**config.mk**
```make
export PLATFORM = asap7
export DESIGN_NAME = onewire_cmd_ctrl
export DESIGN_NICKNAME = d
export VERILOG_FILES = /design/src/rtl/onewire_cmd_ctrl.sv
export SDC_FILE = /design/constraint.sdc
export NUM_CORES = 1
export LEC_CHECK = 0
export BUFFER_PORTS_ARGS = -buffer_cell BUFx2_ASAP7_75t_R
export CORE_ASPECT_RATIO = 2
export CORE_UTILIZATION = 54
export CORNER = BC
export CTS_CLUSTER_SIZE = 16
export DETAILED_ROUTE_END_ITERATION = 16
export MAX_ROUTING_LAYER = M5
export PLACE_DENSITY_LB_ADDON = 0.2
export SLEW_MARGIN = 10
export SYNTH_ARGS = -nofsm -noshare
export SYNTH_HDL_FRONTEND = slang
export SYNTH_SLANG_ARGS = --single-unit
```
**constraint.sdc**
```tcl
# times in ps, capacitances in fF
create_clock -name clk -period 340 [get_ports clk]
set_input_delay 17 -clock clk [delete_from_list [all_inputs] [get_ports clk]]
set_output_delay 17 -clock clk [all_outputs]
set_load 0.5 [all_outputs]
```
**src/rtl/onewire_cmd_ctrl.sv**
```systemverilog
// onewire_cmd_ctrl: queues host requests, frames them with a Maxim CRC-8, drives the onewire master and
// returns one checked response per request, retrying on receive error, timeout or bad CRC.
module onewire_cmd_ctrl #(
    parameter int FIFO_DEPTH     = 4,
    parameter int TIMEOUT_CYCLES = 100000,
    parameter int MAX_RETRY      = 2
) (
    input  logic                          clk,
    input  logic                          reset,
    input  logic                          i_cmd_valid,
    output logic                          o_cmd_ready,
    input  logic [7:0]                    i_cmd_addr,
    input  logic [7:0]                    i_cmd_op,
    input  logic [31:0]                   i_cmd_payload,
    output logic [55:0]                   o_tx_data,
    output logic                          o_tx_start,
    input  logic [55:0]                   i_rx_command,
    input  logic                          i_rx_error,
    input  logic                          i_rx_done,
    output logic                          o_rsp_valid,
    input  logic                          i_rsp_ready,
    output logic [55:0]                   o_rsp_data,
    output logic [1:0]                    o_rsp_status,
    output logic                          o_busy,
    output logic [$clog2(FIFO_DEPTH):0]   o_fifo_level
);
    localparam int AW = $clog2(FIFO_DEPTH);
    localparam int LW = AW + 1;
    localparam int TW = $clog2(TIMEOUT_CYCLES + 1);
    localparam int RW = $clog2(MAX_RETRY + 2);
    typedef enum logic [2:0] {IDLE, TXCRC, SEND, WAIT, RXCRC, RESP} state_t;
    state_t        state_q, state_d;
    logic [47:0]   mem_q [FIFO_DEPTH];
    logic [47:0]   mem_d [FIFO_DEPTH];
    logic [AW-1:0] wr_q, wr_d, rd_q, rd_d;
    logic [LW-1:0] level_q, level_d;
    logic [47:0]   body_q, body_d, crc_src;
    logic [55:0]   tx_q, tx_d, rx_q, rx_d;
    logic [7:0]    crc_q, crc_d, crc_nxt;
    logic [5:0]    cnt_q, cnt_d;
    logic [TW-1:0] tmo_q, tmo_d;
    logic [RW-1:0] retry_q, retry_d;
    logic [1:0]    status_q, status_d;
    logic          push, pop, fail;
    assign o_cmd_ready  = level_q != LW'(FIFO_DEPTH);
    assign push         = i_cmd_valid && o_cmd_ready;
    assign pop          = state_q == IDLE && level_q != '0;
    // One serial CRC engine shared by the transmit body and the received frame body
    assign crc_src      = state_q == TXCRC ? body_q : rx_q[55:8];
    assign crc_nxt      = {1'b0, crc_q[7:1]} ^ ((crc_q[0] ^ crc_src[cnt_q]) ? 8'h8C : 8'h00);
    assign o_tx_data    = tx_q;
    assign o_tx_start   = state_q == SEND;
    assign o_rsp_valid  = state_q == RESP;
    assign o_rsp_data   = rx_q;
    assign o_rsp_status = status_q;
    assign o_busy       = state_q != IDLE;
    assign o_fifo_level = level_q;
    always_comb begin
        state_d  = state_q;
        mem_d    = mem_q;
        wr_d     = push ? wr_q + 1'b1 : wr_q;
        rd_d     = pop ? rd_q + 1'b1 : rd_q;
        level_d  = level_q + LW'(push) - LW'(pop);
        body_d   = body_q;
        tx_d     = tx_q;
        rx_d     = rx_q;
        crc_d    = crc_q;
        cnt_d    = cnt_q;
        tmo_d    = tmo_q;
        retry_d  = retry_q;
        status_d = status_q;
        fail     = 1'b0;
        if (push) mem_d[wr_q] = {i_cmd_addr, i_cmd_op, i_cmd_payload};
        case (state_q)
            IDLE: if (pop) begin
                body_d  = mem_q[rd_q];
                retry_d = '0;
                cnt_d   = '0;
                crc_d   = '0;
                state_d = TXCRC;
            end
            TXCRC: begin
                crc_d = crc_nxt;
                cnt_d = cnt_q + 1'b1;
                if (cnt_q == 6'd47) begin
                    tx_d    = {body_q, crc_nxt};
                    state_d = SEND;
                end
            end
            SEND: begin
                tmo_d   = '0;
                state_d = WAIT;
            end
            WAIT: if (i_rx_done) begin
                rx_d     = i_rx_command;
                fail     = i_rx_error;
                status_d = i_rx_error ? 2'b01 : status_q;
                cnt_d    = '0;
                crc_d    = '0;
                state_d  = RXCRC;
            end else if (tmo_q == TW'(TIMEOUT_CYCLES - 1)) begin
                rx_d     = '0;
                fail     = 1'b1;
                status_d = 2'b10;
            end else begin
                tmo_d = tmo_q + 1'b1;
            end
            RXCRC: begin
                crc_d = crc_nxt;
                cnt_d = cnt_q + 1'b1;
                if (cnt_q == 6'd47) begin
                    fail     = crc_nxt != rx_q[7:0];
                    status_d = fail ? 2'b11 : 2'b00;
                    state_d  = RESP;
                end
            end
            RESP: state_d = i_rsp_ready ? IDLE : RESP;
            default: state_d = IDLE;
        endcase
        // Failures override the normal next state: resend the unchanged frame or give up
        if (fail) begin
            retry_d = retry_q < RW'(MAX_RETRY) ? retry_q + 1'b1 : retry_q;
            state_d = retry_q < RW'(MAX_RETRY) ? SEND : RESP;
        end
    end
    always_ff @(posedge clk) begin
        if (reset) begin
            state_q  <= IDLE;
            mem_q    <= '{default: '0};
            wr_q     <= '0;
            rd_q     <= '0;
            level_q  <= '0;
            body_q   <= '0;
            tx_q     <= '0;
            rx_q     <= '0;
            crc_q    <= '0;
            cnt_q    <= '0;
            tmo_q    <= '0;
            retry_q  <= '0;
            status_q <= '0;
        end else begin
            state_q  <= state_d;
            mem_q    <= mem_d;
            wr_q     <= wr_d;
            rd_q     <= rd_d;
            level_q  <= level_d;
            body_q   <= body_d;
            tx_q     <= tx_d;
            rx_q     <= rx_d;
            crc_q    <= crc_d;
            cnt_q    <= cnt_d;
            tmo_q    <= tmo_d;
            retry_q  <= retry_d;
            status_q <= status_d;
        end
    end
endmodule

```
==> flow_summary.json, run 1 <==
{
  "peakVddDrop_uv": 8910,
  "yosys_register_bits": 397,
  "placementRows": 117,
  "achievable-frequency_ghz": 2.94,
  "timing.critical_path.fanout_max": 5,
  "routed_len_inst_um": 2.24,
  "period_share_pct": 100,
  "global_route.usage.m2_pct": 27.6,
  "worst_hold_path_type": "in -> reg",
  "synth.net_count": 2201,
  "most_frequent_cells_in_the_layout": "BUFx2 (726), DFFHQNx1 (393), OA211x2 (360), NAND2x1 (338), INVx1 (238)",
  "final_core_utilization_pct": 67.3,
  "powerDensity_nw_per_um2": 17300,
  "cts-buffers-inserted": 28,
  "via_count_of_the_first_global_routing_pass": 20101,
  "seqCellArea_sq_um": 116,
  "syn-instance-count": 2091,
  "min_path_cells": 5,
  "dp_slack_ps": 1.74,
  "layout-area-overhead-vs-synth_pct": 23.2,
  "grt_most_used_layer": "M3",
  "post-layout-total-power_mw": 5.86,
  "die_width_um": 18.0,
  "drv.max_cap_violation_count": 0,
  "setup_viol": 0,
  "insertedDiodeCount": 0,
  "grt_max_degree": 77,
  "clock_sink_count": 397,
  "layout.cells.most_common": "BUFx2",
  "dieArea_sq_um": 609,
  "critPathCaptureType": "register",
  "cts.path.max_buffers": 3,
  "fillerInstances": 2470,
  "finalWorstPathRequiredPeriod_ps": 340,
  "slew-limit-headroom_pct": 15.9,
  "critical_path_class": "reg -> reg",
  "syn_area_sq_um": 275,
  "routed_via_density": 7.23,
  "coreArea_sq_um": 503,
  "clk-insertion-delay-late_ps": 75,
  "worst_slack_ps": 0.0953,
  "grt_usage_pct": 16.5,
  "drt-pass1-iter-count": 6,
  "cts_tree": "done",
  "p_leak_nw": 229,
  "io_buffers": 230,
  "reg2reg_from": "state_q[2]",
  "critical_path.reg2reg.endpoint": "state_q[1]",
  "design.portCount": 231,
  "routed_wirelength_um": 6670,
  "clk_pin_slew_ps": 12,
  "setup.worst_path.start_class": "register",
  "use_m3_pct": 29.1,
  "groute.layer.m4.usage_pct": 1.77,
  "detailedRoute.firstIterationViolations": 562,
  "finalHoldViolations": 0,
  "yosysWarnings": 1,
  "route.detailed.drc": 0,
  "dieHeight_um": 33.9,
  "synth_area_per_cell_sq_um": 0.132,
  "tightestPinTransition_ps": 269,
  "place_hpwl_um": 4310,
  "gp_congestion": 0.688,
  "drtAntennaViolNets": 0,
  "grt_remaining_overflow": 0,
  "clk_root_buffer_cell": "BUFx8",
  "timing.clock.skew_ps": 7.94,
  "drv_slew": 0,
  "worst-r2r-setup-slack_ps": 0.1,
  "cp.arrival_ps": 401,
  "grt_pass1_wl_um": 10200,
  "synth.lib_cells_used.distinct": 38,
  "fin_worst_hold_slack_ps": 3.08,
  "num-nets-final": 2849,
  "route.vias.total": 21519,
  "hp-start": "i_cmd_addr[6]",
  "floorplan.initialDensity_pct": 54.7,
  "multi_input_gate_area_in_the_final_layout_sq_um": 135,
  "sequential_fraction_of_the_synthesis_area_pct": 42.1,
  "r2r_cells": 12,
  "ctsHtreeMaxLevel": 1,
  "run_status": "completed",
  "rsz0062_at_grt": "true",
  "hold-path-endpoint": "mem_q[46]",
  "worst_ep_required_time_ps": 401,
  "final_layout_size_suffix_gt1_share_pct": 49.4
}
logic make-up after synthesis:
family,share of synthesized area (%)
compound gates,26.9
xor+xnor,1.11
buf+inv,8.92
flops,42.1
simple gates,21.0
synth_stat cells (all sizes together):
cell / n / area, sq um
OR2: 13 / 1.14
AND5: 4 / 0.467
BUF: 182 / 13.8
AOI22: 58 / 8.46
AND3: 51 / 4.46
NAND2: 338 / 29.6
AOI21: 13 / 1.52
INV: 244 / 10.7
OAI21: 7 / 0.816
NOR2: 94 / 8.28
XOR2: 9 / 1.44
AO21: 66 / 5.77
AO221: 9 / 1.31
OR4: 11 / 1.12
NOR3: 2 / 0.321
AO32: 1 / 0.117
OR3: 42 / 3.69
OA211: 360 / 42.0
XNOR2: 10 / 1.60
AOI221: 1 / 0.204
AOI211: 37 / 6.47
AND2: 64 / 5.60
OA31: 4 / 0.875
OA21: 29 / 2.96
OA33: 1 / 0.146
DFFHQN: 397 / 116
OR5: 12 / 1.40
AO211: 11 / 2.57
OAI22: 4 / 0.583
AO31: 1 / 0.233
AND4: 16 / 1.63
power by group:
part | leakage, nW | total, mW | switching, mW | internal [mW]
logic | 155 | 2.19 | 1.09 | 1.10
clock network | 9.25 | 1.39 | 0.619 | 0.770
registers | 65.3 | 2.28 | 0.207 | 2.08
what timing repair did:
action | in CTS | in global routing
setup endpoints to repair | 1 | 2
hold buffers | 491 | 5
setup buffers | 1 | 6
cloned | 1 | 1
gates resized for setup | 4 | 1
pin swaps | 0 | 7
endpoints found under the hold margin | 272 | 6
worst max-delay path by stage:
stage / cells past startpoint / startpoint / slack, ps / endpoint
3_5_place_dp: 12 / state_q[0] / 2 / state_q[1]
3_3_place_gp: 12 / state_q[1] / 2 / state_q[1]
4_1_cts: 12 / state_q[0] / 2 / state_q[1]
5_1_grt: 12 / state_q[2] / -3 / state_q[1]
2_1_floorplan: 12 / state_q[1] / 9 / state_q[1]
6_report: 12 / state_q[2] / 0.1 / state_q[1]
state kept, by name (all words and copies together) (netlist names), 3 cells and up:
| name | flops |
|---|---|
| body_q | 48 |
| cnt_q | 6 |
| crc_q | 8 |
| mem_q | 192 |
| o_fifo_level | 3 |
| o_rsp_data | 56 |
| o_tx_data | 56 |
| state_q | 3 |
| tmo_q | 17 |
through the flow:
stage | std cells | instance area, sq um | setup TNS [ps]
after global routing | 2975 | 339 | -2.92
after floorplan | 2091 | 275 | 0
after detailed placement | 2439 | 293 | 0
final | 2975 | 339 | 0
after CTS | 2964 | 338 | 0
after global placement | 2439 | 293 | 0
worst max-delay path, cell delays in order (launching register included):
cell and delay [ps]:
DFFHQNx1 45, INVx1 11, OR3x2 34, BUFx6f 18, AND3x1 12, OR5x1 33
AO221x1 30, AO211x2 19, OA31x2 21, OA211x2 32, OA33x2 31, OA211x2 31
NOR2x2 7
layout make-up:
| class | count | area share (%) |
|---|---|---|
| multi-input combinational | 1268 | 39.8 |
| inverter | 244 | 3.18 |
| sequential | 397 | 34.2 |
| clock buffer | 32 | 2.73 |
| tap | 234 | 2.01 |
| timing repair buffer | 800 | 18.1 |
routing by layer:
layer | part of all wire, % | routed length [um]
M3 | 54 | 3620
M4 | 7.6 | 506
M6 | 0 | 0
M7 | 0 | 0
M5 | 2.6 | 174
M2 | 36 | 2370
No activity file was read; power rests on OpenSTA's default activity.
==> run 2: changes to the inputs <==
--- a/config.mk
+++ b/config.mk
@@ -13,6 +13,7 @@
 export DETAILED_ROUTE_END_ITERATION = 16
 export MAX_ROUTING_LAYER = M5
 export PLACE_DENSITY_LB_ADDON = 0.2
+export REMOVE_ABC_BUFFERS = 1
 export SLEW_MARGIN = 10
 export SYNTH_ARGS = -nofsm -noshare
 export SYNTH_HDL_FRONTEND = slang
==> run 2 against run 1 <==
Compared with the run above: fmax rose by 0.26%; worst hold slack better by 0.11 ps; combinational power is essentially flat; register-to-register slack hardly changed; non-clock buffer count down 1; critical path type unchanged.
==> flow_summary.json, run 2 (synthesis results as in run 1) <==
{
  "rsz0062_at_grt": "true",
  "critPathCaptureType": "register",
  "grt_max_degree": 61,
  "placed_cells_incl_taps": 2442,
  "critical-path-top-delay-family": "compound AO/OA/AOI/OAI gates",
  "route.vias.total": 21721,
  "cts-buffers-inserted": 28,
  "grt_pass1_wl_um": 10600,
  "series_of_cell_instances_along_the_critical_path": "INVx1 -> OR3x2 -> BUFx6f -> AND3x1 -> OR5x1 -> AO221x1 -> AO211x2 -> OA31x2 -> OA211x2 -> OA31x2 -> OA211x2 -> OA31x2",
  "cts.path.max_buffers": 3,
  "drv_slew": 0,
  "layoutNonFillerInstCount": 2974,
  "top_register": "mem_q",
  "multi_input_gate_area_in_the_final_layout_sq_um": 135,
  "detailedRoute.firstIterationViolations": 571,
  "setup.worst_path.start_class": "register",
  "routed_wirelength_um": 6910,
  "worst_hold_path_type": "in -> reg",
  "gp_congestion": 0.674,
  "achievable-frequency_ghz": 2.95,
  "placementRows": 117,
  "finalWorstPathRequiredPeriod_ps": 339,
  "run_status": "completed",
  "num-nets-final": 2848,
  "seqCellArea_sq_um": 116,
  "place_hpwl_um": 4450,
  "final_layout_size_suffix_gt1_share_pct": 49.3,
  "die_width_um": 18.0,
  "largest_register_ffs": 192,
  "grt_remaining_overflow": 0,
  "final_core_utilization_pct": 67.2,
  "clk_root_buffer_cell": "BUFx8",
  "timing.critical_path.fanout_max": 8,
  "tightestPinTransition_ps": 161,
  "ctsHtreeMaxLevel": 1,
  "insertedDiodeCount": 0,
  "drtAntennaViolNets": 0,
  "clock_sink_count": 397,
  "dieHeight_um": 33.9,
  "layout-area-overhead-vs-synth_pct": 23.0,
  "via_count_of_the_first_global_routing_pass": 20442,
  "routed_len_inst_um": 2.32,
  "period_share_pct": 99.7,
  "slew-limit-headroom_pct": 49.6,
  "setup_viol": 0,
  "crit_slowest_cell": "DFFHQNx1",
  "design.portCount": 231,
  "p_leak_nw": 228,
  "drt-pass1-iter-count": 4,
  "peakVddDrop_uv": 9640,
  "cp.arrival_ps": 405,
  "finalHoldViolations": 0,
  "clk_pin_slew_ps": 13,
  "clk-insertion-delay-late_ps": 76,
  "powerDensity_nw_per_um2": 17300,
  "timing.clock.skew_ps": 9.47,
  "most_frequent_cells_in_the_layout": "BUFx2 (728), DFFHQNx1 (394), OA211x2 (360), NAND2x1 (338), INVx1 (238)",
  "worst_ep_required_time_ps": 406,
  "layout.cells.most_common": "BUFx2",
  "dieArea_sq_um": 609,
  "fillerInstances": 2394,
  "drv.max_cap_violation_count": 0,
  "path_common_cell": "OA31x2",
  "worst-path-buf-inv": 2,
  "coreArea_sq_um": 503,
  "floorplan.initialDensity_pct": 54.7,
  "routed_via_density": 7.30,
  "grt_usage_pct": 17.2,
  "critical_path_class": "reg -> reg",
  "cts_tree": "done",
  "io_buffers": 230,
  "worst-r2r-setup-slack_ps": 1,
  "route.detailed.drc": 0,
  "critPathMaxStageDelay_ps": 43
}
[run 2: final cells by class]
| type | count | share of cell area, % |
|---|---|---|
| clock buffer | 32 | 2.73 |
| inverter | 244 | 3.19 |
| multi-input combinational | 1268 | 39.9 |
| sequential | 397 | 34.2 |
| timing repair buffer | 799 | 17.9 |
| tap | 234 | 2.02 |
[run 2: stage by stage]
step                      hold WS, ps  power [mW]  setup slack, ps  area (sq um)  TNS [ps]
after global placement           31.8        4.29             3.92           292         0
after floorplan                  11.7        4.05             -301           261    -58550
after CTS                     -0.0379        5.80             3.49           338         0
after global routing            0.793        5.98            -1.53           338     -2.10
final                            3.19        5.84            0.991           338         0
after detailed placement         32.1        4.31            0.132           292         0
[run 2: path summary, 6_finish.rpt]
kind | cells after the start | endpoint | startpoint
setup / recovery | 12 | state_q[0] | state_q[2]
hold / removal | 6 | o_rsp_status[0] | i_rx_error
setup reg to reg | 12 | state_q[0] | state_q[2]
hold reg to reg | 1 | tmo_q[11] | tmo_q[11]
[run 2: what timing repair did]
item                       in CTS  in global routing
setup endpoints to repair       0                  4
hold endpoints to repair      264                  0
gates resized for setup         0                  5
setup buffers                   0                  1
hold buffers                  496                  0
[run 2: power breakdown]
group	switching [mW]	total, mW	internal [mW]
combinational	1.08	2.16	1.07
sequential	0.220	2.30	2.08
clock	0.622	1.39	0.770
total	1.92	5.84	3.92
[run 2: layer usage]
metal  up-vias  wire, um  track usage [%]
M1        8440         -                -
M2       11895      2520             29.7
M3        1258      3610             29.1
M4         128       598             2.37
M5           0       184             2.57
M6           0         0                -
M7           -         0                -
[run 2: worst reg2reg max path: cells and delay by family, from the launching register on]
family / cells / stage delay, ps
AO/OA/AOI/OAI: 7 / 166
buffers and inverters: 2 / 34
flip-flops: 1 / 43
AND/OR/NAND/NOR: 3 / 86
==> run 3: changes to the inputs <==
--- a/config.mk
+++ b/config.mk
@@ -6,7 +6,7 @@
 export NUM_CORES = 1
 export LEC_CHECK = 0
 export BUFFER_PORTS_ARGS = -buffer_cell BUFx2_ASAP7_75t_R
-export CORE_ASPECT_RATIO = 2
+export CORE_ASPECT_RATIO = 0.8
 export CORE_UTILIZATION = 54
 export CORNER = BC
 export CTS_CLUSTER_SIZE = 16
@@ -14,6 +14,7 @@
 export MAX_ROUTING_LAYER = M5
 export PLACE_DENSITY_LB_ADDON = 0.2
 export REMOVE_ABC_BUFFERS = 1
+export SETUP_SLACK_MARGIN = 30.0
 export SLEW_MARGIN = 10
 export SYNTH_ARGS = -nofsm -noshare
 export SYNTH_HDL_FRONTEND = slang
==> run 3 against run 2 <==
Compared with the run above: fmax rose by 1.7%; power up 0.60%; clock skew rose by 1.1 ps; largest power group unchanged; utilization is 0.14 points higher; critical path depth unchanged; sequential share of layout area about the same; critical endpoint is now state_q[1]; highest routed layer unchanged; critical path type unchanged; sequential power barely moved.
==> flow_summary.json, run 3 (synthesis results as in run 1) <==
{
  "run_status": "completed",
  "die_width_um": 27.2,
  "cts.path.max_buffers": 3,
  "drv.max_cap_violation_count": 0,
  "routed_len_inst_um": 2.38,
  "grt_pass1_wl_um": 10700,
  "placed_cell_area_sq_um": 292,
  "setup_viol": 0,
  "drtAntennaViolNets": 0,
  "drv_slew": 0,
  "cts-buffers-inserted": 28,
  "powerDensity_nw_per_um2": 17400,
  "most_frequent_cells_in_the_layout": "BUFx2 (730), DFFHQNx1 (394), OA211x2 (360), NAND2x1 (338), INVx1 (238)",
  "finalWorstPathRequiredPeriod_ps": 333,
  "layout.cell_area.non_filler_sq_um": 339,
  "clk_root_buffer_cell": "BUFx8",
  "routed_wirelength_um": 7010,
  "setup.worst_path.start_class": "register",
  "coreArea_sq_um": 503,
  "period_share_pct": 98.1,
  "dieArea_sq_um": 604,
  "timing.critical_path.fanout_max": 6,
  "p_leak_nw": 230,
  "clock_sink_count": 397,
  "detailroute.wirelength.m4_um": 760,
  "layout.cells.most_common": "BUFx2",
  "layout-area-overhead-vs-synth_pct": 23.1,
  "route.layer.m2.wl_um": 2690,
  "grt_usage_pct": 17.8,
  "worst_hold_path_type": "in -> reg",
  "critPathCaptureType": "register",
  "via_count_of_the_first_global_routing_pass": 20150,
  "route.m3.wl_um": 3360,
  "fin_worst_hold_slack_ps": 1.95,
  "tightestPinTransition_ps": 224,
  "peakVddDrop_uv": 7930,
  "timing.clock.skew_ps": 10.6,
  "finalHoldViolations": 0,
  "rsz0062_at_grt": "true",
  "grt_max_degree": 101,
  "insertedDiodeCount": 0,
  "slew-limit-headroom_pct": 30.2,
  "dp_slack_ps": 2.98,
  "worst_slack_ps": 6.53,
  "finalSetupTns_ps": 0,
  "grt_remaining_overflow": 0,
  "gp_congestion": 0.671,
  "cts_tree": "done",
  "detailedRoute.firstIterationViolations": 659,
  "drt-pass1-iter-count": 6,
  "final_layout_size_suffix_gt1_share_pct": 49.7,
  "route.detailed.drc": 0,
  "routed_via_density": 7.51,
  "achievable-frequency_ghz": 3.00,
  "cp.arrival_ps": 395,
  "route.vias.total": 22120,
  "io_buffers": 230,
  "largest_register_ffs": 192,
  "critical_path_class": "reg -> reg",
  "worst_ep_required_time_ps": 402,
  "placementRows": 74,
  "clk_pin_slew_ps": 13,
  "ctsHtreeMaxLevel": 1,
  "top_register": "mem_q",
  "dieHeight_um": 22.2,
  "clk-insertion-delay-late_ps": 78,
  "num-nets-final": 2868,
  "design.portCount": 231,
  "final_core_utilization_pct": 67.4,
  "floorplan.initialDensity_pct": 54.7,
  "place_hpwl_um": 4390
}
[run 3: changes by cell type in the layout (fill, tap and decap cells not counted), sizes merged]
cell / previous run / this run
BUF: 831 / 850
CKINVDC: 0 / 1
[run 3: cell type report]
type | count | area [sq um]
Clock buffer | 31 | 8.92
Multi-Input combinational cell | 1268 | 135
Clock inverter | 1 | 0.379
Inverter | 244 | 10.8
Sequential cell | 397 | 116
Tap cell | 186 | 5.42
Fill cell | 2434 | 164
Timing Repair Buffer | 819 | 62.3
[run 3: report_power, final]
group	total (mW)	switching (mW)	internal [mW]
clock network	1.40	0.643	0.752
registers	2.29	0.211	2.08
logic	2.20	1.09	1.10
[run 3: repair_timing]
action,in CTS,in global routing
setup endpoints to repair,12,26
gates resized for setup,6,4
cloned,4,0
pin swaps,15,6
setup buffers,9,2
hold buffers,490,8
endpoints found under the hold margin,262,13
[run 3: metal layers]
layer	vias up	track usage [%]	part of all wire, %
M1	8480	-	-
M2	11944	32.9	38
M3	1499	28.0	48
M4	197	3.31	11
M5	0	2.14	2.8
M6	0	-	0
M7	-	-	0
[run 3: metrics by stage]
stage               cells  power [mW]
global placement     2401        4.29
CTS                  2936        5.84
finish               2946        5.88
global route         2946        6.02
detailed placement   2401        4.31
floorplan            1909        4.05
[run 3: worst paths after layout]
path / start / endpoint / slack (ps) / cells after the start
setup / recovery: state_q[2] / state_q[1] / 7 / 12
hold / removal: i_rx_command[31] / o_rsp_data[31] / 2 / 7
setup reg to reg: state_q[2] / state_q[1] / 7 / 12
hold reg to reg: tmo_q[11] / tmo_q[11] / 47 / 1
[run 3: worst max-delay path, cell delays in order, from the launching register on]
cell      delay, ps
DFFHQNx1         44
INVx1            11
OR3x2            34
BUFx6f           19
AND3x1           13
OR5x1            34
AO221x1          27
AO211x2          18
OA31x2           20
OA211x2          30
OA33x2           29
OA211x2          30
NOR2x2            7
